The PDK used here is ASAP7 with modified .lib files: the timing, capacitance and power values were changed, while the .lef, .gds and wire RC files are unchanged. All results below are for the modified .lib, and differ from what the original PDK gives.

$ cat src/rtl/result_uart_tx_if.sv
// result_uart_tx_if: matrix/send request in, UART line and transfer status out
interface result_uart_tx_if;
  logic [53:0] result;
  logic send;
  logic tx;
  logic busy;
  logic done;
  logic [3:0] elem_idx;
  modport master (output result, send, input tx, busy, done, elem_idx);
  modport slave (input result, send, output tx, busy, done, elem_idx);
endinterface

$ cat src/rtl/result_uart_tx.sv
// result_uart_tx: sends a packed 3x3 matrix of 6-bit elements as nine 8N1 UART bytes; ports clk, rst (async high), bus (result/send in, tx/busy/done/elem_idx out)
module result_uart_tx #(
  parameter int CLKS_PER_BIT = 868
) (
  input logic clk,
  input logic rst,
  result_uart_tx_if.slave bus
);
  localparam logic [15:0] CNT_MAX = 16'(CLKS_PER_BIT - 1);
  typedef enum logic [1:0] {IDLE, START, DATA, STOP} state_t;
  state_t state_q, state_d;
  logic [15:0] cnt_q, cnt_d;
  logic [2:0] bit_q, bit_d, bit_nx;
  logic [3:0] idx_q, idx_d;
  logic [53:0] shadow_q, shadow_d;
  logic tx_q, tx_d, busy_q, busy_d, done_q, done_d;
  logic [7:0] cur_byte;
  logic last;
  assign cur_byte = {2'b00, shadow_q[5:0]};
  assign last = cnt_q == CNT_MAX;
  assign bit_nx = bit_q + 3'd1;
  always_ff @(posedge clk or posedge rst) begin
    if (rst) begin
      state_q <= IDLE;
      cnt_q <= '0;
      bit_q <= '0;
      idx_q <= '0;
      shadow_q <= '0;
      tx_q <= 1'b1;
      busy_q <= 1'b0;
      done_q <= 1'b0;
    end else begin
      state_q <= state_d;
      cnt_q <= cnt_d;
      bit_q <= bit_d;
      idx_q <= idx_d;
      shadow_q <= shadow_d;
      tx_q <= tx_d;
      busy_q <= busy_d;
      done_q <= done_d;
    end
  end
  // the shadow shifts down one element per byte, so the current element is always shadow_q[5:0]
  always_comb begin
    state_d = state_q;
    cnt_d = last ? 16'd0 : cnt_q + 16'd1;
    bit_d = bit_q;
    idx_d = idx_q;
    shadow_d = shadow_q;
    tx_d = tx_q;
    busy_d = busy_q;
    done_d = 1'b0;
    case (state_q)
      IDLE: begin
        cnt_d = '0;
        if (bus.send) begin
          shadow_d = bus.result;
          state_d = START;
          tx_d = 1'b0;
          busy_d = 1'b1;
        end
      end
      START: if (last) begin
        state_d = DATA;
        bit_d = '0;
        tx_d = cur_byte[0];
      end
      DATA: if (last) begin
        state_d = bit_q == 3'd7 ? STOP : DATA;
        bit_d = bit_nx;
        tx_d = bit_q == 3'd7 ? 1'b1 : cur_byte[bit_nx];
      end
      STOP: if (last) begin
        state_d = idx_q == 4'd8 ? IDLE : START;
        idx_d = idx_q == 4'd8 ? 4'd0 : idx_q + 4'd1;
        shadow_d = shadow_q >> 6;
        tx_d = idx_q == 4'd8;
        busy_d = idx_q != 4'd8;
        done_d = idx_q == 4'd8;
      end
      default: state_d = IDLE;
    endcase
  end
  assign bus.tx = tx_q;
  assign bus.busy = busy_q;
  assign bus.done = done_q;
  assign bus.elem_idx = idx_q;
endmodule
$ cat src/flat_wrapper.sv
// flat-port wrapper written by rule: the top's interface ports become plain ports
module result_uart_tx_flat 
#(
  parameter int CLKS_PER_BIT = 868
)
  (clk, rst, bus_result, bus_send, bus_tx, bus_busy, bus_done, bus_elem_idx);
  result_uart_tx_if bus_i ();
  input logic clk;
  input logic rst;
  input wire logic [$bits(bus_i.result)-1:0] bus_result;
  input wire logic [$bits(bus_i.send)-1:0] bus_send;
  output wire logic [$bits(bus_i.tx)-1:0] bus_tx;
  output wire logic [$bits(bus_i.busy)-1:0] bus_busy;
  output wire logic [$bits(bus_i.done)-1:0] bus_done;
  output wire logic [$bits(bus_i.elem_idx)-1:0] bus_elem_idx;
  assign bus_i.result = bus_result;
  assign bus_i.send = bus_send;
  assign bus_tx = bus_i.tx;
  assign bus_busy = bus_i.busy;
  assign bus_done = bus_i.done;
  assign bus_elem_idx = bus_i.elem_idx;
  result_uart_tx #(.CLKS_PER_BIT(CLKS_PER_BIT)) u_core (.clk(clk), .rst(rst), .bus(bus_i));
endmodule
$ cat config.mk
export PLATFORM = asap7
export DESIGN_NAME = result_uart_tx_flat
export DESIGN_NICKNAME = d
export VERILOG_FILES = /design/src/rtl/result_uart_tx_if.sv /design/src/rtl/result_uart_tx.sv /design/src/flat_wrapper.sv
export SDC_FILE = /design/constraint.sdc
export NUM_CORES = 1
export LEC_CHECK = 0
export ABC_AREA = 1
export BUFFER_PORTS_ARGS = -buffer_cell BUFx2_ASAP7_75t_R
export CAP_MARGIN = 40
export CORE_MARGIN = 1.5
export CORE_UTILIZATION = 59
export CORNER = TC
export DETAILED_ROUTE_END_ITERATION = 8
export PLACE_DENSITY_LB_ADDON = 0.3
export SYNTH_ARGS = -nofsm -noshare
export SYNTH_HDL_FRONTEND = slang
export SYNTH_SLANG_ARGS = --single-unit
export TC_NLDM_LIB_FILES = /design/modified/asap7sc7p5t_AO_RVT_TT_nldm_211120.lib /design/modified/asap7sc7p5t_INVBUF_RVT_TT_nldm_220122.lib /design/modified/asap7sc7p5t_OA_RVT_TT_nldm_211120.lib /design/modified/asap7sc7p5t_SIMPLE_RVT_TT_nldm_211120.lib /design/modified/asap7sc7p5t_SEQ_RVT_TT_nldm_220123.lib
$ cat constraint.sdc
# times in ps, capacitances in fF
create_clock -name clk -period 204 [get_ports clk]
set_input_delay 30.6 -clock clk [delete_from_list [all_inputs] [get_ports clk]]
set_output_delay 30.6 -clock clk [all_outputs]
set_load 0.5 [all_outputs]
$ cat asap7_excerpts/config.mk
# From asap7/config.mk (excerpt)
# A value set with ?= is a default, which the design's own settings replace.
export DONT_USE_CELLS          = *x1p*_ASAP7* *xp*_ASAP7*
export DONT_USE_CELLS          += SDF* ICG*
export PLACE_DENSITY ?= 0.60
export MIN_ROUTING_LAYER       ?= M2
export MIN_CLK_ROUTING_LAYER   ?= M4
export MAX_ROUTING_LAYER       ?= M7
$ cat asap7_excerpts/tech.lef
# From asap7/lef/asap7_tech_1x_201209.lef (excerpt)
LAYER M1
  TYPE ROUTING ;
  DIRECTION VERTICAL ;
  PITCH 0.036 ;
  WIDTH 0.018 ;
END M1
LAYER M2
  TYPE ROUTING ;
  DIRECTION HORIZONTAL ;
  WIDTH 0.018 ;
  PITCH 0.045 0.036 ;
END M2
LAYER M3
  TYPE ROUTING ;
  DIRECTION VERTICAL ;
  PITCH 0.036 ;
  WIDTH 0.018 ;
END M3
LAYER M4
  TYPE ROUTING ;
  DIRECTION HORIZONTAL ;
  PITCH 0.048 ;
  WIDTH 0.024 ;
END M4
LAYER M5
  TYPE ROUTING ;
  DIRECTION VERTICAL ;
  PITCH 0.048 ;
  WIDTH 0.024 ;
END M5
LAYER M6
  TYPE ROUTING ;
  DIRECTION HORIZONTAL ;
  PITCH 0.064 ;
  WIDTH 0.032 ;
END M6
LAYER M7
  TYPE ROUTING ;
  DIRECTION VERTICAL ;
  PITCH 0.064 ;
  WIDTH 0.032 ;
  TYPE ROUTING ;
  DIRECTION VERTICAL ;
END M7
# From asap7/lef/asap7sc7p5t_28_R_1x_220121a.lef (excerpt)
SITE asap7sc7p5t
  CLASS CORE ;
  SIZE 0.054 BY 0.270 ;
END asap7sc7p5t
$ cat asap7_excerpts/setRC.tcl
# From asap7/setRC.tcl (excerpt)
# kohm/um and fF/um, for estimates until the routed wires are extracted.
set_layer_rc -layer M2 -resistance 4.62311E-02 -capacitance 1.84542E-01
set_layer_rc -layer M3 -resistance 3.63251E-02 -capacitance 1.53955E-01
set_layer_rc -layer M4 -resistance 2.03083E-02 -capacitance 1.89434E-01
set_layer_rc -layer M5 -resistance 1.93005E-02 -capacitance 1.71593E-01
set_layer_rc -layer M6 -resistance 1.18619E-02 -capacitance 1.76146E-01
set_layer_rc -layer M7 -resistance 1.25311E-02 -capacitance 1.47030E-01
set_wire_rc -signal -resistance 3.23151E-02 -capacitance 1.73323E-01
set_wire_rc -clock -resistance 5.13971E-02 -capacitance 1.44549E-01
$ cat asap7_excerpts/modified/cells.lib
/* Modified .lib (not the original ASAP7 values) */
/* Excerpt of the modified library that the flow read. It holds, for a selection of cell families,
   the type with the most total area after synthesis of run 1. It also covers part of the worst
   setup path after synthesis of run 1. Some of that path's arcs have their delay table, with only
   the index points near the path's slews and loads. Of an arc's conditions, only those that set its
   delay on the path are kept. Further tables are examples, with their first few index points only.
   Units and nominal conditions, the same in each file, are given once. Everything else is left out.
   */
/* /design/modified/asap7sc7p5t_AO_RVT_TT_nldm_211120.lib (modified) */
library (asap7sc7p5t_AO_RVT_TT_nldm_211120) {
  delay_model : table_lookup;
  capacitive_load_unit (1,ff);
  leakage_power_unit : "1pW";
  time_unit : "1ps";
  voltage_unit : "1V";
  nom_voltage : 0.7;
  lu_table_template (delay_template_7x7_x1) {
    variable_1 : input_net_transition;
    variable_2 : total_output_net_capacitance;
  }
  cell (AO21x2_ASAP7_75t_R) {
    area : 0.10206;
    pin (Y) {
      direction : output;
      function : "(A1 * A2) + (B)";
      max_capacitance : 92.16;
      timing () {
        related_pin : "A1";
        timing_sense : positive_unate;
        timing_type : combinational;
        cell_fall (delay_template_7x7_x1) {
          index_1 ("10, 20");
          index_2 ("1.44, 2.88, 5.76");
          values ( \
            "24.664, 28.0014, 33.5219", \
            "27.8232, 31.1569, 36.6809" \
          );
        }
      }
    }
    pin (A1) {
      direction : input;
      capacitance : 0.472888;
      rise_capacitance : 0.472888;
      fall_capacitance : 0.466451;
    }
    pin (A2) {
      direction : input;
      capacitance : 0.48603;
      rise_capacitance : 0.48603;
      fall_capacitance : 0.485688;
    }
    pin (B) {
      direction : input;
      capacitance : 0.486579;
      rise_capacitance : 0.480425;
      fall_capacitance : 0.486579;
    }
  }
  cell (AOI22x1_ASAP7_75t_R) {
    area : 0.1458;
    leakage_power () {
      value : 243.352;
    }
    pin (Y) {
      direction : output;
      function : "(!A1 * !B1) + (!A1 * !B2) + (!A2 * !B1) + (!A2 * !B2)";
      max_capacitance : 46.08;
    }
    pin (A1) {
      direction : input;
      capacitance : 0.910563;
      rise_capacitance : 0.910563;
      fall_capacitance : 0.895636;
    }
    pin (A2) {
      direction : input;
      capacitance : 1.02465;
      rise_capacitance : 1.0246;
      fall_capacitance : 1.02465;
    }
    pin (B1) {
      direction : input;
      capacitance : 0.830837;
      rise_capacitance : 0.830837;
      fall_capacitance : 0.830035;
    }
    pin (B2) {
      direction : input;
      capacitance : 0.953148;
      rise_capacitance : 0.941239;
      fall_capacitance : 0.953148;
    }
  }
}
/* /design/modified/asap7sc7p5t_INVBUF_RVT_TT_nldm_220122.lib (modified) */
library (asap7sc7p5t_INVBUF_RVT_TT_nldm_211120) {
  lu_table_template (delay_template_7x7_x1) {
    variable_1 : input_net_transition;
    variable_2 : total_output_net_capacitance;
  }
  cell (BUFx2_ASAP7_75t_R) {
    area : 0.0729;
    leakage_power () {
      value : 335.608;
    }
    pin (Y) {
      direction : output;
      function : "A";
      max_capacitance : 92.16;
    }
    pin (A) {
      direction : input;
      capacitance : 0.480851;
      rise_capacitance : 0.480851;
      fall_capacitance : 0.480807;
    }
  }
  cell (BUFx6f_ASAP7_75t_R) {
    area : 0.1458;
    pin (Y) {
      direction : output;
      function : "A";
      max_capacitance : 184.32;
      timing () {
        related_pin : "A";
        timing_sense : positive_unate;
        timing_type : combinational;
        cell_rise (delay_template_7x7_x1) {
          index_1 ("10, 20");
          index_2 ("5.76, 11.52");
          values ( \
            "14.504, 17.7831", \
            "17.0418, 20.3073" \
          );
        }
      }
    }
    pin (A) {
      direction : input;
      capacitance : 1.08258;
      rise_capacitance : 1.08152;
      fall_capacitance : 1.08258;
    }
  }
  cell (INVx1_ASAP7_75t_R) {
    area : 0.04374;
    leakage_power () {
      value : 95.1554;
    }
    pin (Y) {
      direction : output;
      function : "!A";
      max_capacitance : 46.08;
      timing () {
        related_pin : "A";
        timing_sense : negative_unate;
        timing_type : combinational;
        cell_rise (delay_template_7x7_x1) {
          index_1 ("5, 10, 20, 40");
          index_2 ("1.44, 2.88, 5.76, 11.52");
          values ( \
            "5.01904, 7.94351, 13.7576, 25.3425", \
            "5.92411, 8.82958, 14.6564, 26.2352", \
            "7.78699, 10.7939, 16.5533, 28.0713", \
            "10.5563, 14.4004, 20.3806, 31.8816" \
          );
        }
      }
    }
    pin (A) {
      direction : input;
      capacitance : 0.632327;
      rise_capacitance : 0.632327;
      fall_capacitance : 0.63204;
    }
  }
}
/* /design/modified/asap7sc7p5t_OA_RVT_TT_nldm_211120.lib (modified) */
library (asap7sc7p5t_OA_RVT_TT_nldm_211120) {
  lu_table_template (delay_template_7x7_x1) {
    variable_1 : input_net_transition;
    variable_2 : total_output_net_capacitance;
  }
  power_lut_template (power_template_7x7_x1) {
    variable_1 : input_transition_time;
    variable_2 : total_output_net_capacitance;
  }
  cell (OAI21x1_ASAP7_75t_R) {
    area : 0.11664;
    leakage_power () {
      value : 347.411;
    }
    pin (Y) {
      direction : output;
      function : "(!A1 * !A2) + (!B)";
      max_capacitance : 46.08;
      timing () {
        related_pin : "B";
        timing_sense : negative_unate;
        timing_type : combinational;
        when : "(!A1 * A2)";
        cell_rise (delay_template_7x7_x1) {
          index_1 ("5, 10");
          index_2 ("0.72, 1.44");
          values ( \
            "4.35393, 5.46241", \
            "5.62587, 6.82677" \
          );
        }
      }
      internal_power () {
        related_pin : "B";
        when : "(!A1 * A2)";
        rise_power (power_template_7x7_x1) {
          index_1 ("5, 10, 20");
          index_2 ("0.72, 1.44");
          values ( \
            "0.486223, 0.491445", \
            "0.47206, 0.481518", \
            "0.465905, 0.46867" \
          );
        }
      }
    }
    pin (A1) {
      direction : input;
      capacitance : 0.967788;
      rise_capacitance : 0.967788;
      fall_capacitance : 0.954434;
    }
    pin (A2) {
      direction : input;
      capacitance : 0.828672;
      rise_capacitance : 0.828672;
      fall_capacitance : 0.828607;
    }
    pin (B) {
      direction : input;
      capacitance : 1.0881;
      rise_capacitance : 1.08624;
      fall_capacitance : 1.0881;
    }
  }
}
/* /design/modified/asap7sc7p5t_SIMPLE_RVT_TT_nldm_211120.lib (modified) */
library (asap7sc7p5t_SIMPLE_RVT_TT_nldm_211120) {
  lu_table_template (delay_template_7x7_x1) {
    variable_1 : input_net_transition;
    variable_2 : total_output_net_capacitance;
  }
  power_lut_template (power_template_7x7_x1) {
    variable_1 : input_transition_time;
    variable_2 : total_output_net_capacitance;
  }
  cell (AND3x1_ASAP7_75t_R) {
    area : 0.08748;
    leakage_power () {
      value : 174.315;
    }
    pin (Y) {
      direction : output;
      function : "(A * B * C)";
      max_capacitance : 46.08;
      timing () {
        related_pin : "A";
        timing_sense : positive_unate;
        timing_type : combinational;
        cell_rise (delay_template_7x7_x1) {
          index_1 ("5, 10");
          index_2 ("0.72, 1.44, 2.88");
          values ( \
            "17.5226, 20.5485, 25.7234", \
            "18.5592, 21.623, 26.7384" \
          );
        }
      }
    }
    pin (A) {
      direction : input;
      capacitance : 0.53078;
      rise_capacitance : 0.530192;
      fall_capacitance : 0.53078;
    }
    pin (B) {
      direction : input;
      capacitance : 0.497714;
      rise_capacitance : 0.497714;
      fall_capacitance : 0.486991;
    }
    pin (C) {
      direction : input;
      capacitance : 0.497061;
      rise_capacitance : 0.497061;
      fall_capacitance : 0.485349;
    }
  }
  cell (NAND2x1_ASAP7_75t_R) {
    area : 0.08748;
    leakage_power () {
      value : 130.467;
    }
    pin (Y) {
      direction : output;
      function : "(!A) + (!B)";
      max_capacitance : 46.08;
      timing () {
        related_pin : "A";
        timing_sense : negative_unate;
        timing_type : combinational;
        cell_rise (delay_template_7x7_x1) {
          index_1 ("5, 10, 20");
          index_2 ("0.72, 1.44, 2.88");
          values ( \
            "9.44316, 12.1406, 17.4017", \
            "11.0042, 13.7901, 19.0337", \
            "14.3331, 17.0666, 22.3752" \
          );
        }
      }
      internal_power () {
        related_pin : "B";
        rise_power (power_template_7x7_x1) {
          index_1 ("5, 10");
          index_2 ("0.72, 1.44, 2.88");
          values ( \
            "0.370339, 0.385071, 0.397003", \
            "0.35577, 0.367312, 0.380663" \
          );
        }
      }
    }
    pin (A) {
      direction : input;
      capacitance : 0.732735;
      rise_capacitance : 0.732735;
      fall_capacitance : 0.705939;
    }
    pin (B) {
      direction : input;
      capacitance : 0.732845;
      rise_capacitance : 0.731744;
      fall_capacitance : 0.732845;
    }
  }
  cell (NOR2x1_ASAP7_75t_R) {
    area : 0.08748;
    leakage_power () {
      value : 99.296;
    }
    pin (Y) {
      direction : output;
      function : "(!A * !B)";
      max_capacitance : 46.08;
    }
    pin (A) {
      direction : input;
      capacitance : 1.11151;
      rise_capacitance : 1.06975;
      fall_capacitance : 1.11151;
    }
    pin (B) {
      direction : input;
      capacitance : 1.12907;
      rise_capacitance : 1.12907;
      fall_capacitance : 1.12633;
    }
  }
  cell (NOR2x2_ASAP7_75t_R) {
    area : 0.1458;
    pin (Y) {
      direction : output;
      function : "(!A * !B)";
      max_capacitance : 92.16;
      timing () {
        related_pin : "A";
        timing_sense : negative_unate;
        timing_type : combinational;
        cell_fall (delay_template_7x7_x1) {
          index_1 ("10, 20, 40");
          index_2 ("1.44, 2.88, 5.76");
          values ( \
            "7.20891, 8.90507, 12.2297", \
            "9.37468, 11.3339, 14.6731", \
            "12.4566, 15.1181, 19.3157" \
          );
        }
      }
    }
    pin (A) {
      direction : input;
      capacitance : 2.14318;
      rise_capacitance : 2.06753;
      fall_capacitance : 2.14318;
    }
    pin (B) {
      direction : input;
      capacitance : 2.27642;
      rise_capacitance : 2.27642;
      fall_capacitance : 2.26831;
    }
  }
  cell (OR3x1_ASAP7_75t_R) {
    area : 0.08748;
    leakage_power () {
      value : 177.816;
    }
    pin (Y) {
      direction : output;
      function : "(A) + (B) + (C)";
      max_capacitance : 46.08;
      timing () {
        related_pin : "A";
        timing_sense : positive_unate;
        timing_type : combinational;
        cell_rise (delay_template_7x7_x1) {
          index_1 ("5, 10");
          index_2 ("0.72, 1.44, 2.88");
          values ( \
            "7.45063, 9.1644, 12.4212", \
            "8.38902, 10.0995, 13.3615" \
          );
        }
      }
    }
    pin (A) {
      direction : input;
      capacitance : 0.425886;
      rise_capacitance : 0.425886;
      fall_capacitance : 0.424377;
    }
    pin (B) {
      direction : input;
      capacitance : 0.398205;
      rise_capacitance : 0.390055;
      fall_capacitance : 0.398205;
    }
    pin (C) {
      direction : input;
      capacitance : 0.398411;
      rise_capacitance : 0.389501;
      fall_capacitance : 0.398411;
    }
  }
  cell (TIEHIx1_ASAP7_75t_R) {
    area : 0.04374;
    leakage_power () {
      value : 1.50815;
    }
    pin (H) {
      direction : output;
      function : "1";
    }
  }
  cell (XOR2x2_ASAP7_75t_R) {
    area : 0.16038;
    leakage_power () {
      value : 457.053;
    }
    pin (Y) {
      direction : output;
      function : "(A * !B) + (!A * B)";
      max_capacitance : 92.16;
      timing () {
        related_pin : "A";
        timing_sense : positive_unate;
        timing_type : combinational;
        when : "!B";
        cell_rise (delay_template_7x7_x1) {
          index_1 ("5, 10");
          index_2 ("1.44, 2.88, 5.76");
          values ( \
            "17.47, 20.4328, 25.5106", \
            "18.3848, 21.3456, 26.4234" \
          );
        }
      }
    }
    pin (A) {
      direction : input;
      capacitance : 0.672211;
      rise_capacitance : 0.612577;
      fall_capacitance : 0.672211;
    }
    pin (B) {
      direction : input;
      capacitance : 0.709583;
      rise_capacitance : 0.709583;
      fall_capacitance : 0.703966;
    }
  }
}
/* /design/modified/asap7sc7p5t_SEQ_RVT_TT_nldm_220123.lib (modified) */
library (asap7sc7p5t_SEQ_RVT_TT_nldm_220123) {
  lu_table_template (delay_template_7x7) {
    variable_1 : input_net_transition;
    variable_2 : total_output_net_capacitance;
  }
  power_lut_template (passive_power_template_7x1) {
    variable_1 : input_transition_time;
  }
  cell (DFFASRHQNx1_ASAP7_75t_R) {
    area : 0.37908;
    leakage_power () {
      value : 461.688;
    }
    pin (QN) {
      direction : output;
      function : "IQN";
      max_capacitance : 46.08;
      timing () {
        related_pin : "CLK";
        timing_sense : non_unate;
        timing_type : rising_edge;
        cell_fall (delay_template_7x7) {
          index_1 ("5, 10, 20");
          index_2 ("2.88, 5.76");
          values ( \
            "35.6245, 42.742", \
            "36.5411, 43.6585", \
            "38.3223, 45.441" \
          );
        }
      }
    }
    pin (CLK) {
      direction : input;
      capacitance : 0.41198;
      rise_capacitance : 0.41198;
      fall_capacitance : 0.410375;
      internal_power () {
        when : "(!D * !RESETN * !SETN * !QN)";
        rise_power (passive_power_template_7x1) {
          index_1 ("5, 10");
          values ( \
            "0.432563, 0.427855" \
          );
        }
      }
    }
    pin (D) {
      direction : input;
      capacitance : 0.499894;
      rise_capacitance : 0.499894;
      fall_capacitance : 0.497292;
    }
    pin (RESETN) {
      direction : input;
      capacitance : 0.658413;
      rise_capacitance : 0.658413;
      fall_capacitance : 0.656218;
    }
    pin (SETN) {
      direction : input;
      capacitance : 0.960711;
      rise_capacitance : 0.958744;
      fall_capacitance : 0.960711;
    }
    ff (IQN,IQNN) {
      clear : "!SETN";
      clocked_on : "CLK";
      next_state : "!D";
      preset : "!RESETN";
    }
  }
}
Results with the modified .lib:
# == Use of the excerpt's cells after synthesis of run 1 ==
# synth_cells_by_type
cell_type,n,total_area_um2
DFFASRHQNx1,82,31.085
OAI21x1,134,15.630
NAND2x1,80,6.998
INVx1,86,3.762
OR3x1,27,2.362
NOR2x1,22,1.925
BUFx2,18,1.312
BUFx6f,6,0.875
AND3x1,8,0.700
XOR2x2,3,0.481
NOR2x2,2,0.292
AOI22x1,1,0.146
AO21x2,1,0.102
TIEHIx1,1,0.044
types not in the excerpt (11),79,7.829
total,550,73.542

# == Cell delays on the worst setup path before layout of run 1 ==
# Ideal clock, no wire load.
# synth_launch
path_type,register -> register
launch_clk_at_ps,0.0
# synth_path_arcs
cell_type,pins,edges,input_transition_ps,output_load_fF,arc_delay_ps
DFFASRHQNx1,CLK->QN,rise->fall,0.0,4.86,39.6
INVx1,A->Y,fall->rise,26.9,4.36,15.0
NOR2x2,A->Y,rise->fall,21.8,2.21,10.7
AO21x2,A1->Y,fall->fall,10.8,2.00,26.2
INVx1,A->Y,fall->rise,12.7,2.52,8.6
BUFx6f,A->Y,rise->rise,12.8,9.79,17.5
BUFx6f,A->Y,rise->rise,14.4,9.68,17.8
OAI21x1,A1->Y,rise->fall,14.2,1.09,7.9
OAI21x1,B->Y,fall->rise,9.6,0.50,5.2
# synth_capture
arrival_ps,148.6
required_time_ps,193.3
setup_slack_ps,44.7

Results with the modified .lib:
==> results of run 1 <==
area by class of cell:
cell class | count | area (um^2) | area share (%)
well taps | 80 | 2.33 | 2.75
repair buffers | 80 | 6.50 | 7.66
clock inverters | 2 | 0.131 | 0.155
inverters | 90 | 3.99 | 4.70
flip-flops and latches | 82 | 31.1 | 36.6
tie cells | 82 | 3.59 | 4.22
multi-input cells | 348 | 35.8 | 42.2
clock buffers | 14 | 1.49 | 1.75
power by group through the flow:
stage / Clock (W) / Sequential, W / Combinational (W)
final: 0.000344 / 0.00119 / 0.000748
after floorplan: 0 / 0.00118 / 0.000696
after CTS: 0.000344 / 0.00119 / 0.000750
after detailed placement: 0 / 0.00121 / 0.000749
after global placement: 0 / 0.00120 / 0.000736
after global routing: 0.000361 / 0.00120 / 0.000789
worst max-delay path by stage:
stage,startpoint,to,slack (ps)
floorplan,u_core.state_q[1],u_core.shadow_q[20],45
global placement,u_core.cnt_q[4],u_core.shadow_q[36],32
detailed placement,u_core.cnt_q[4],u_core.shadow_q[43],29
CTS,u_core.cnt_q[4],u_core.shadow_q[43],28
global route,u_core.cnt_q[4],u_core.shadow_q[37],19
finish,u_core.cnt_q[4],u_core.shadow_q[36],27
logic make-up after synthesis:
group                  synth area share, %
AO/OA/AOI/OAI                         28.5
AND/OR/NAND/NOR                       19.1
buffers and inverters                 9.00
flip-flops                            42.3
XOR/XNOR                              1.09
other                               0.0595
timing repair:
action                    in CTS  in global routing
hold endpoints to repair       4                  2
hold buffers                   1                  2
resized for setup              0                  0
through the flow:
stage                     power, W  cells  cell area (um^2)
after global routing       0.00235    778              84.9
after CTS                  0.00229    776              84.8
after global placement     0.00194    759              83.1
after floorplan            0.00188    631              77.1
after detailed placement   0.00196    759              83.1
final                      0.00228    778              84.9
registers in the layout, indices dropped and copies added (netlist names):
signal	cells
u_core.shadow_q	54
u_core.cnt_q	16
u_core.bus.elem_idx	4
u_core.bit_q	3
u_core.state_q	2
u_core.bus.busy	1
u_core.bus.done	1
u_core.bus.tx	1
routing by layer:
metal	GRT usage (%)	up-vias	wire length (um)
M3	16.8	258	675
M7	0	-	0
M4	2.32	44	118
M5	3.05	0	48
M6	0	0	0
M2	18.3	2784	462
M1	-	1964	-
worst reg2reg max path, stage by stage (launching register included):
cell	delay, ps
DFFASRHQNx1_ASAP7_75t_R	40
NAND2x1_ASAP7_75t_R	18
NOR2x1_ASAP7_75t_R	10
NAND2x1_ASAP7_75t_R	19
OAI21x1_ASAP7_75t_R	15
INVx2_ASAP7_75t_R	20
BUFx3_ASAP7_75t_R	28
OAI21x1_ASAP7_75t_R	11
OAI21x1_ASAP7_75t_R	6
Yosys cell counts (all sizes together):
cell       number  area, um^2
OAI21         134        15.6
INV            90        3.99
DFFASRHQN      82        31.1
NAND2          82        7.29
OA21           48        4.90
BUF            29        2.62
OR3            27        2.36
NOR2           24        2.22
OR2            12        1.05
AND3            8       0.700
XOR2            3       0.481
AND2            2       0.175
AO21            2       0.190
XNOR2           2       0.321
AOI21           1       0.117
AOI22           1       0.146
OR4             1       0.102
OR5             1       0.117
TIEHI           1      0.0437
==> results.md, run 1 <==
- Fill cell total of the finished layout: roughly 700
- Worst path max stage delay: around 40 ps
- Combinational power share: about 33%
- Number of cells traversed by the worst hold path: 4
- Top library cells by usage in the layout, fill and taps aside: OAI21x1_ASAP7_75t_R (134), INVx1_ASAP7_75t_R (86), DFFASRHQNx1_ASAP7_75t_R (82), TIEHIx1_ASAP7_75t_R (82), NAND2x1_ASAP7_75t_R (80)
- Clock group share of total power: 15.1%
- Maximum clock skew at final layout: 2.75 ps
- Critical path launch point type: register
- Starting density of the core: 61.2%
- Outcome: complete, no violations
- VDD IR max: ~12 mV
- Origin of the worst min-delay path: bus_result[53]
- Reg2reg start: u_core.cnt_q[4]
- Cell type group with the largest total delay on the critical path: simple AND/OR/NAND/NOR gates
- Flop2flop setup slack: about 27 ps
- Synthesis warning total: 1
- Element type at the critical path end: register
- Number of pins with negative max-slew slack in the final report: 0
- Post-CTS setup repair buffer count: 0
- Count of buffers from port buffering: 63
- Worst Path Class, Setup: reg2reg
- Capture endpoint of the worst hold path: u_core.shadow_q[53]
- Boundary Pins: 64
- Area Growth Syn to Fin: 15.5%
- DRT iter0 DRCs: between 100 and 150
- Data required time at the worst endpoint: 240 ps
- DP Worst Slack: 28.8 ps
- Total Routing Usage GR: between 8 and 9%
- Largest net degree at the start of global routing: roughly 50
- Final setup violating endpoints: 0
- Post-synthesis sequential element count: ~80
- Setup repair after global routing missed its margin: false
- Aggregate global routing overflow: 0
- Areal power density over the cells: 26900 nW/um^2
- Post-detail-place hpwl: 980 um
- Fraction of the yosys area taken by sequential cells: 42.3%
- Cells along the critical path: NAND2x1 > NOR2x1 > NAND2x1 > OAI21x1 > INVx2 > BUFx3 > OAI21x1 > OAI21x1
- Num CTS Buffers: 9
- Share of the clock period used by the worst path after layout: ~87%
- Standby leakage power: 113 nW
- Endpoint arrival time on the critical path: roughly 210 ps
- Post-layout utilization of the core: between 70% and 80%
- Final antenna-violating net count: 0
- Number of cells traversed by the worst register-to-register path: 8
- Number of iterations in the first detailed-routing pass: 2
- Slowest stage cell, crit path: DFFASRHQNx1_ASAP7_75t_R
- RePlAce Congestion: 0.517
- Critical path peak fanout: 16
- Ratio of cells with drive above 1 in the final layout: 24.6%
- Setup Total Neg Slack: 0 ps
- Die Ht: between 10 and 15 um
- Stages on the worst setup path: 8
- Full die area: 201 um^2
- Most common library cell in the layout ignoring fill and taps: OAI21x1_ASAP7_75t_R
- Minimum hold slack: around 2.4 ps
- Clock transition at path regs: about 17 ps
- Post-Syn Instances: 550
- Remaining DRCs: 0
- Final critical-path required period: 177 ps
- Cell repeated most along the worst path: OAI21x1_ASAP7_75t_R
- Floorplan Core Area: 120 um^2
- Achievable frequency: about 5700 MHz
- Actual transition at the worst max-transition pin: 69.7 ps
- Clock latency on the worst-skew pair: 47 ps
- First-pass GRT wire length: 2190 um
- Internal power: between 0.0015 and 0.002 W
- Count of endpoints failing hold in the final timing report: 0
- Number of nets in the final layout: 750
- H-tree Lvls: 3
- Mean Syn Cell Area: around 0.13 um^2
- Cell area after technology mapping: around 74 um^2
- Horizontal die dimension: 14.2 um
- Worst path bufs/invs: 2
- Clock tree from TritonCTS: built
- Final routed wire length divided by cell count: 1.68 um
- Routed via count divided by cell count: around 6.5
- Deepest clock path buffer count: 2
- Psw: around 0.00063 W
- Maximum capacitance violations: 0
- Sw frac: 27.6%
- Worst rel slew slack: between 70% and 80%
- Relative contribution of sequential cells to total power: 52.1%
- Standard-cell row count: 40
- Library cell used as clock root buffer: BUFx4_ASAP7_75t_R
- Min-Delay Path Class: in2reg
- Diodes inserted: 0
- Number of global-route vias before repair: 4808
- Endpoint of the worst register-to-register path: u_core.shadow_q[36]
- Setup WS post-layout: 27.1 ps
- Overall routed net length: 1300 um
- Via count: between 5000 and 6000
- Clk sink count: 82
- Count of unique library cells instantiated by Yosys: 25
Note: power is estimated with default switching activity, not from simulation.
==> inputs of run 2 (changes only) <==
CORE_UTILIZATION = 54   (was 59)
clock period = 160 ps   (was 204 ps; I/O delays follow)
Results with the modified .lib:
==> run 2 against run 1 <==
  * Sequential power is 27% higher
  * Combinational power is 39% higher
  * Routed wire length rose by 0.84%
  * Core utilization is 3.8 points lower
  * Clock power rose by 28%
==> results.md, run 2 (synthesis results as in run 1) <==
- Outcome: complete, no violations
- RePlAce Congestion: 0.548
- Total Routing Usage GR: 7.83%
- Final critical-path required period: ~150 ps
- Top library cells by usage in the layout, fill and taps aside: OAI21x1_ASAP7_75t_R (134), INVx1_ASAP7_75t_R (85), DFFASRHQNx1_ASAP7_75t_R (82), TIEHIx1_ASAP7_75t_R (82), NAND2x1_ASAP7_75t_R (79)
- Psw: 0.000810 W
- Final routed wire length divided by cell count: about 1.6 um
- VDD IR max: ~11 mV
- Most common library cell in the layout ignoring fill and taps: OAI21x1_ASAP7_75t_R
- M2 Wirelength: 466 um
- Uppermost layer routed: M5
- Worst path max stage delay: roughly 34 ps
- Data required time at the worst endpoint: 197 ps
- DP Worst Slack: approximately 6.6 ps
- Number of pins with negative max-slew slack in the final report: 0
- DRT iter0 DRCs: 90
- Via count: slightly above 5000
- Number of nets in the final layout: 780
- Slowest stage cell, crit path: DFFASRHQNx1_ASAP7_75t_R
- Flop2flop setup slack: between 5 and 6 ps
- M3 wire length: roughly 690 um
- Min-Delay Path Class: in2async
- Clock latency on the worst-skew pair: 47 ps
- Ratio of cells with drive above 1 in the final layout: between 20 and 30%
- Achievable frequency: between 6000 and 7000 MHz
- Fill cell total of the finished layout: slightly below 700
- Worst rel slew slack: roughly 79%
- First-pass GRT wire length: ~2200 um
- Routed via count divided by cell count: about 6.3
- Diodes inserted: 0
- Areal power density over the cells: between 30000 and 40000 nW/um^2
- Critical path peak fanout: 13
- Final antenna-violating net count: 0
- Post-CTS setup repair buffer count: 0
- Full die area: between 200 and 250 um^2
- Combinational power share: between 30% and 40%
- Footprint of the multi-input gates: 35.9 um^2
- Maximum capacitance violations: 0
- Remaining DRCs: 0
- Library cell used as clock root buffer: BUFx4_ASAP7_75t_R
- Endpoint of the worst register-to-register path: u_core.shadow_q[14]
- Number of iterations in the first detailed-routing pass: 2
- Clock group share of total power: roughly 15%
- Actual transition at the worst max-transition pin: about 68 ps
- Overall routed net length: 1320 um
- Starting density of the core: about 56%
- Flip-flop count of the largest register after layout: 54
- Relative contribution of sequential cells to total power: between 50% and 60%
- Cell type group with the largest total delay on the critical path: simple AND/OR/NAND/NOR gates
- Detailed-routed wire length on M4: 117 um
- Die Ht: about 15 um
- Setup repair after global routing missed its margin: true
- Deepest clock path buffer count: 2
- Critical path launch point type: register
- Maximum clock skew at final layout: approximately 2.9 ps
- Clock transition at path regs: 17 ps
- Setup WS post-layout: about 5.7 ps
- Setup Total Neg Slack: 0 ps
- Top reg by flops: u_core.shadow_q
- Post-detail-place hpwl: between 1000 and 1500 um
- Sw frac: roughly 27%
- Count of endpoints failing hold in the final timing report: 0
- Standard-cell row count: 42
- Cell area after layout: between 80 and 90 um^2
- H-tree Lvls: 3
- Endpoint arrival time on the critical path: 191 ps
- Area Growth Syn to Fin: 19.7%
- Area taken by flip-flops and latches: approximately 31 um^2
- Worst path bufs/invs: 1
- Largest net degree at the start of global routing: 40
- Boundary Pins: 64
- Number of cells traversed by the worst register-to-register path: 7
- Reg2reg start: u_core.cnt_q[6]
- Count of buffers from port buffering: between 60 and 70
- Worst Path Class, Setup: reg2reg
- Clk sink count: slightly above 80
- Number of global-route vias before repair: ~4900
- Instance area at placement: ~86 um^2
- Num CTS Buffers: 9
- Horizontal die dimension: between 10 and 15 um
- Standby leakage power: between 100 and 150 nW
- Element type at the critical path end: register
- Internal power: about 0.0022 W
- Share of the clock period used by the worst path after layout: between 90% and 100%
- Cells along the critical path: OR2x2 > NOR2x1 > NAND2x2 > OAI21x1 > NAND2x2 > BUFx6f > OAI21x1
- Post-route total power: roughly 0.003 W
- Aggregate global routing overflow: 0
- Post-layout instance count excluding filler cells: between 800 and 900
- Final setup violating endpoints: 0
- Clock tree from TritonCTS: built
- Floorplan Core Area: around 130 um^2
- Number of instances in the placed design: roughly 790
run 2: changes by cell type in the layout (fill, tap and decap cells not counted):
cell	change
BUFx2_ASAP7_75t_R	+5
NAND2x2_ASAP7_75t_R	+1
INVx2_ASAP7_75t_R	+1
NAND2x1_ASAP7_75t_R	-1
INVx1_ASAP7_75t_R	-1
BUFx3_ASAP7_75t_R	+18
BUFx6f_ASAP7_75t_R	+7
run 2: worst min-delay path, cell delays in order:
cell and delay [ps]:
BUFx2_ASAP7_75t_R 12, BUFx2_ASAP7_75t_R 13, INVx1_ASAP7_75t_R 20
run 2: through the flow:
| stage | hold WS, ps | utilization [%] |
|---|---|---|
| after global placement | 29.9 | 65.2 |
| after global routing | 2.90 | 66.9 |
| final | 5.25 | 66.9 |
| after CTS | 3.08 | 66.8 |
| after detailed placement | 29.9 | 65.2 |
| after floorplan | 28.7 | - |
run 2: per-layer routing:
metal	up-vias	track usage, %
M6	0	0
M5	0	2.67
M1	2024	-
M7	-	0
M3	232	16.4
M2	2811	16.5
M4	41	2.65
run 2: how the worst max path moves through the flow:
stage,end,cells after the start,startpoint,slack (ps)
3_5_place_dp,u_core.bus.busy,7,u_core.cnt_q[6],7
5_1_grt,u_core.shadow_q[14],7,u_core.cnt_q[6],-0.5
4_1_cts,u_core.cnt_q[2],7,u_core.cnt_q[12],5
6_report,u_core.shadow_q[14],7,u_core.cnt_q[6],6
3_3_place_gp,u_core.shadow_q[42],7,u_core.state_q[1],9
2_1_floorplan,u_core.shadow_q[20],8,u_core.state_q[1],0.7
run 2: what timing repair did:
action	4_1_cts	5_1_grt
hold buffers	8	0
gates resized for setup	0	2
hold endpoints to repair	16	0
setup endpoints to repair	0	37
run 2: cell type report:
| class | instances | area share [%] |
|---|---|---|
| clock buffers | 14 | 1.69 |
| multi-input cells | 348 | 40.7 |
| tie cells | 82 | 4.07 |
| well taps | 84 | 2.78 |
| inverters | 90 | 4.55 |
| flip-flops and latches | 82 | 35.3 |
| clock inverters | 2 | 0.149 |
| repair buffers | 110 | 10.7 |
run 2: power groups by stage:
stage	sequential [W]	clock, W	combinational, W
final	0.00151	0.000439	0.00104
after global routing	0.00152	0.000461	0.00110
after CTS	0.00151	0.000442	0.00105
after detailed placement	0.00153	0	0.00104
after global placement	0.00153	0	0.00103
after floorplan	0.00151	0	0.000887
==> inputs of run 3 (changes only) <==
HOLD_SLACK_MARGIN = 6.0   (was unset)
RECOVER_POWER = 100   (was unset)
Results with the modified .lib:
==> run 3 against run 2 <==
  * Routed wire length grew 1.8%
  * Non-clock buffer count grew 24
  * Hold slack gained 2.9 ps
  * Largest cell class unchanged
  * Highest routed layer unchanged
  * Die area is the same
  * Clock skew is essentially flat
  * Largest power group unchanged
  * Fmax is essentially flat
  * Global-route usage is essentially flat
  * Core utilization grew 1.2 points
  * Critical path depth is the same
  * Critical path type unchanged
==> results.md, run 3 (synthesis results as in run 1) <==
- Outcome: complete, no violations
- Count of endpoints failing hold in the final timing report: 0
- Full die area: between 200 and 250 um^2
- Setup repair after global routing missed its margin: true
- Minimum hold slack: around 8.2 ps
- Number of instances in the placed design: a little under 800
- VDD IR max: ~11 mV
- Critical path launch point type: register
- Final critical-path required period: between 150 and 200 ps
- Remaining DRCs: 0
- Overall routed net length: between 1000 and 1500 um
- Most common library cell in the layout ignoring fill and taps: OAI21x1_ASAP7_75t_R
- Setup Total Neg Slack: 0 ps
- RePlAce Congestion: 0.548
- Min-Delay Path Class: in2reg
- Library cell used as clock root buffer: BUFx4_ASAP7_75t_R
- Clock group share of total power: about 15%
- Number of nets in the final layout: between 800 and 900
- Standby leakage power: 130 nW
- Critical path peak fanout: 13
- DP Worst Slack: 6.60 ps
- First-pass GRT wire length: between 2000 and 2500 um
- Relative contribution of sequential cells to total power: 50.4%
- Number of pins with negative max-slew slack in the final report: 0
- Number of cells traversed by the worst register-to-register path: 7
- Horizontal die dimension: between 10 and 15 um
- Achievable frequency: between 6000 and 7000 MHz
- H-tree Lvls: 3
- Actual transition at the worst max-transition pin: roughly 130 ps
- Area Growth Syn to Fin: 21.8%
- Final setup violating endpoints: 0
- Total Routing Usage GR: under 10%
- Clock latency on the worst-skew pair: roughly 47 ps
- Post-layout instance count excluding filler cells: 836
- Final antenna-violating net count: 0
- Clk sink count: 82
- Psw: ~0.00081 W
- Floorplan Core Area: ~130 um^2
- Count of buffers from port buffering: 63
- Maximum capacitance violations: 0
- Internal power: roughly 0.0022 W
- Aggregate global routing overflow: 0
- Largest net degree at the start of global routing: 40
- Areal power density over the cells: 33400 nW/um^2
- Clock transition at path regs: 18 ps
- Ratio of cells with drive above 1 in the final layout: between 30% and 40%
- Endpoint of the worst register-to-register path: u_core.shadow_q[14]
- Boundary Pins: 64
- Diodes inserted: 0
- Endpoint arrival time on the critical path: roughly 190 ps
- Element type at the critical path end: register
- DRT iter0 DRCs: 120
- Flop2flop setup slack: 6 ps
- Starting density of the core: between 50% and 60%
- Combinational power share: a little over a third
- Clock tree from TritonCTS: built
- Share of the clock period used by the worst path after layout: slightly below 100%
- Setup WS post-layout: 5.74 ps
- Die Ht: ~15 um
- Standard-cell row count: 42
- Post-route total power: 0.00299 W
- Routed via count divided by cell count: a little over 6
- Final routed wire length divided by cell count: between 1.5 and 2 um
- Crit path launch: u_core.cnt_q[6]
- Reg2reg start: u_core.cnt_q[6]
- Data required time at the worst endpoint: roughly 200 ps
- Origin of the worst min-delay path: bus_result[8]
- Via count: 5205
- Flip-flop count of the largest register after layout: 54
- Number of global-route vias before repair: roughly 5000
- CP endpoint: u_core.shadow_q[14]
- Deepest clock path buffer count: 2
- Worst rel slew slack: between 60% and 70%
- Top reg by flops: u_core.shadow_q
- Post-detail-place hpwl: roughly 1000 um
- Post-CTS setup repair buffer count: 0
- Fill cell total of the finished layout: between 600 and 700
- Number of iterations in the first detailed-routing pass: 4
- Sw frac: 27.1%
- Worst Path Class, Setup: reg2reg
- Top library cells by usage in the layout, fill and taps aside: OAI21x1_ASAP7_75t_R (134), BUFx2_ASAP7_75t_R (105), INVx1_ASAP7_75t_R (86), DFFASRHQNx1_ASAP7_75t_R (82), TIEHIx1_ASAP7_75t_R (82)
- Maximum clock skew at final layout: 2.96 ps
- Num CTS Buffers: 9
==> run 3: cell count changes in the layout (fill, tap and decap cells not counted), sizes merged <==
cell	before	now
BUF	124	148
==> run 3: what timing repair did <==
action | CTS | global route
gates resized for setup | 0 | 2
endpoints found under the hold margin | 17 | 22
hold buffers | 10 | 22
endpoints found under the setup margin | 0 | 37
==> run 3: power groups by stage <==
stage | combinational [W] | sequential (W) | clock, W
after floorplan | 0.000887 | 0.00151 | 0
after global placement | 0.00103 | 0.00153 | 0
after detailed placement | 0.00104 | 0.00153 | 0
after CTS | 0.00105 | 0.00151 | 0.000442
after global routing | 0.00110 | 0.00152 | 0.000460
final | 0.00105 | 0.00151 | 0.000438
==> run 3: per-layer routing <==
metal	up-vias	wire length [um]	GRT usage, %
M3	244	697	16.6
M6	0	0	0
M4	45	107	2.69
M2	2844	483	16.4
M1	2072	-	-
M5	0	50	2.73
M7	-	0	0
==> run 3: worst min path at each step <==
stage,depth (start not counted),endpoint
after floorplan,1,u_core.shadow_q[48]
after global placement,1,u_core.shadow_q[52]
after detailed placement,1,u_core.shadow_q[52]
after CTS,5,u_core.shadow_q[52]
after global routing,4,u_core.shadow_q[26]
final,4,u_core.shadow_q[8]
==> run 3: final cells by class <==
class,instances,area (um^2),share of cell area (%)
multi-input cells,348,35.9,40.0
flip-flops and latches,82,31.1,34.7
repair buffers,134,11.0,12.3
inverters,90,3.99,4.46
tie cells,82,3.59,4.00
well taps,84,2.45,2.73
clock buffers,14,1.49,1.66
clock inverters,2,0.131,0.146
==> run 3: critical path: stages, from the launching register on <==
cell and delay (ps):
DFFASRHQNx1_ASAP7_75t_R 34, OR2x2_ASAP7_75t_R 17, NOR2x1_ASAP7_75t_R 10, NAND2x2_ASAP7_75t_R 11
OAI21x1_ASAP7_75t_R 16, NAND2x2_ASAP7_75t_R 18, BUFx6f_ASAP7_75t_R 22, OAI21x1_ASAP7_75t_R 11
==> run 3: metrics by stage <==
| step | area (um^2) | utilization [%] |
|---|---|---|
| global route | 89.6 | 68.0 |
| finish | 89.6 | 68.0 |
| global placement | 85.8 | 65.2 |
| CTS | 88.1 | 66.9 |
| detailed placement | 85.8 | 65.2 |
| floorplan | 77.1 | - |
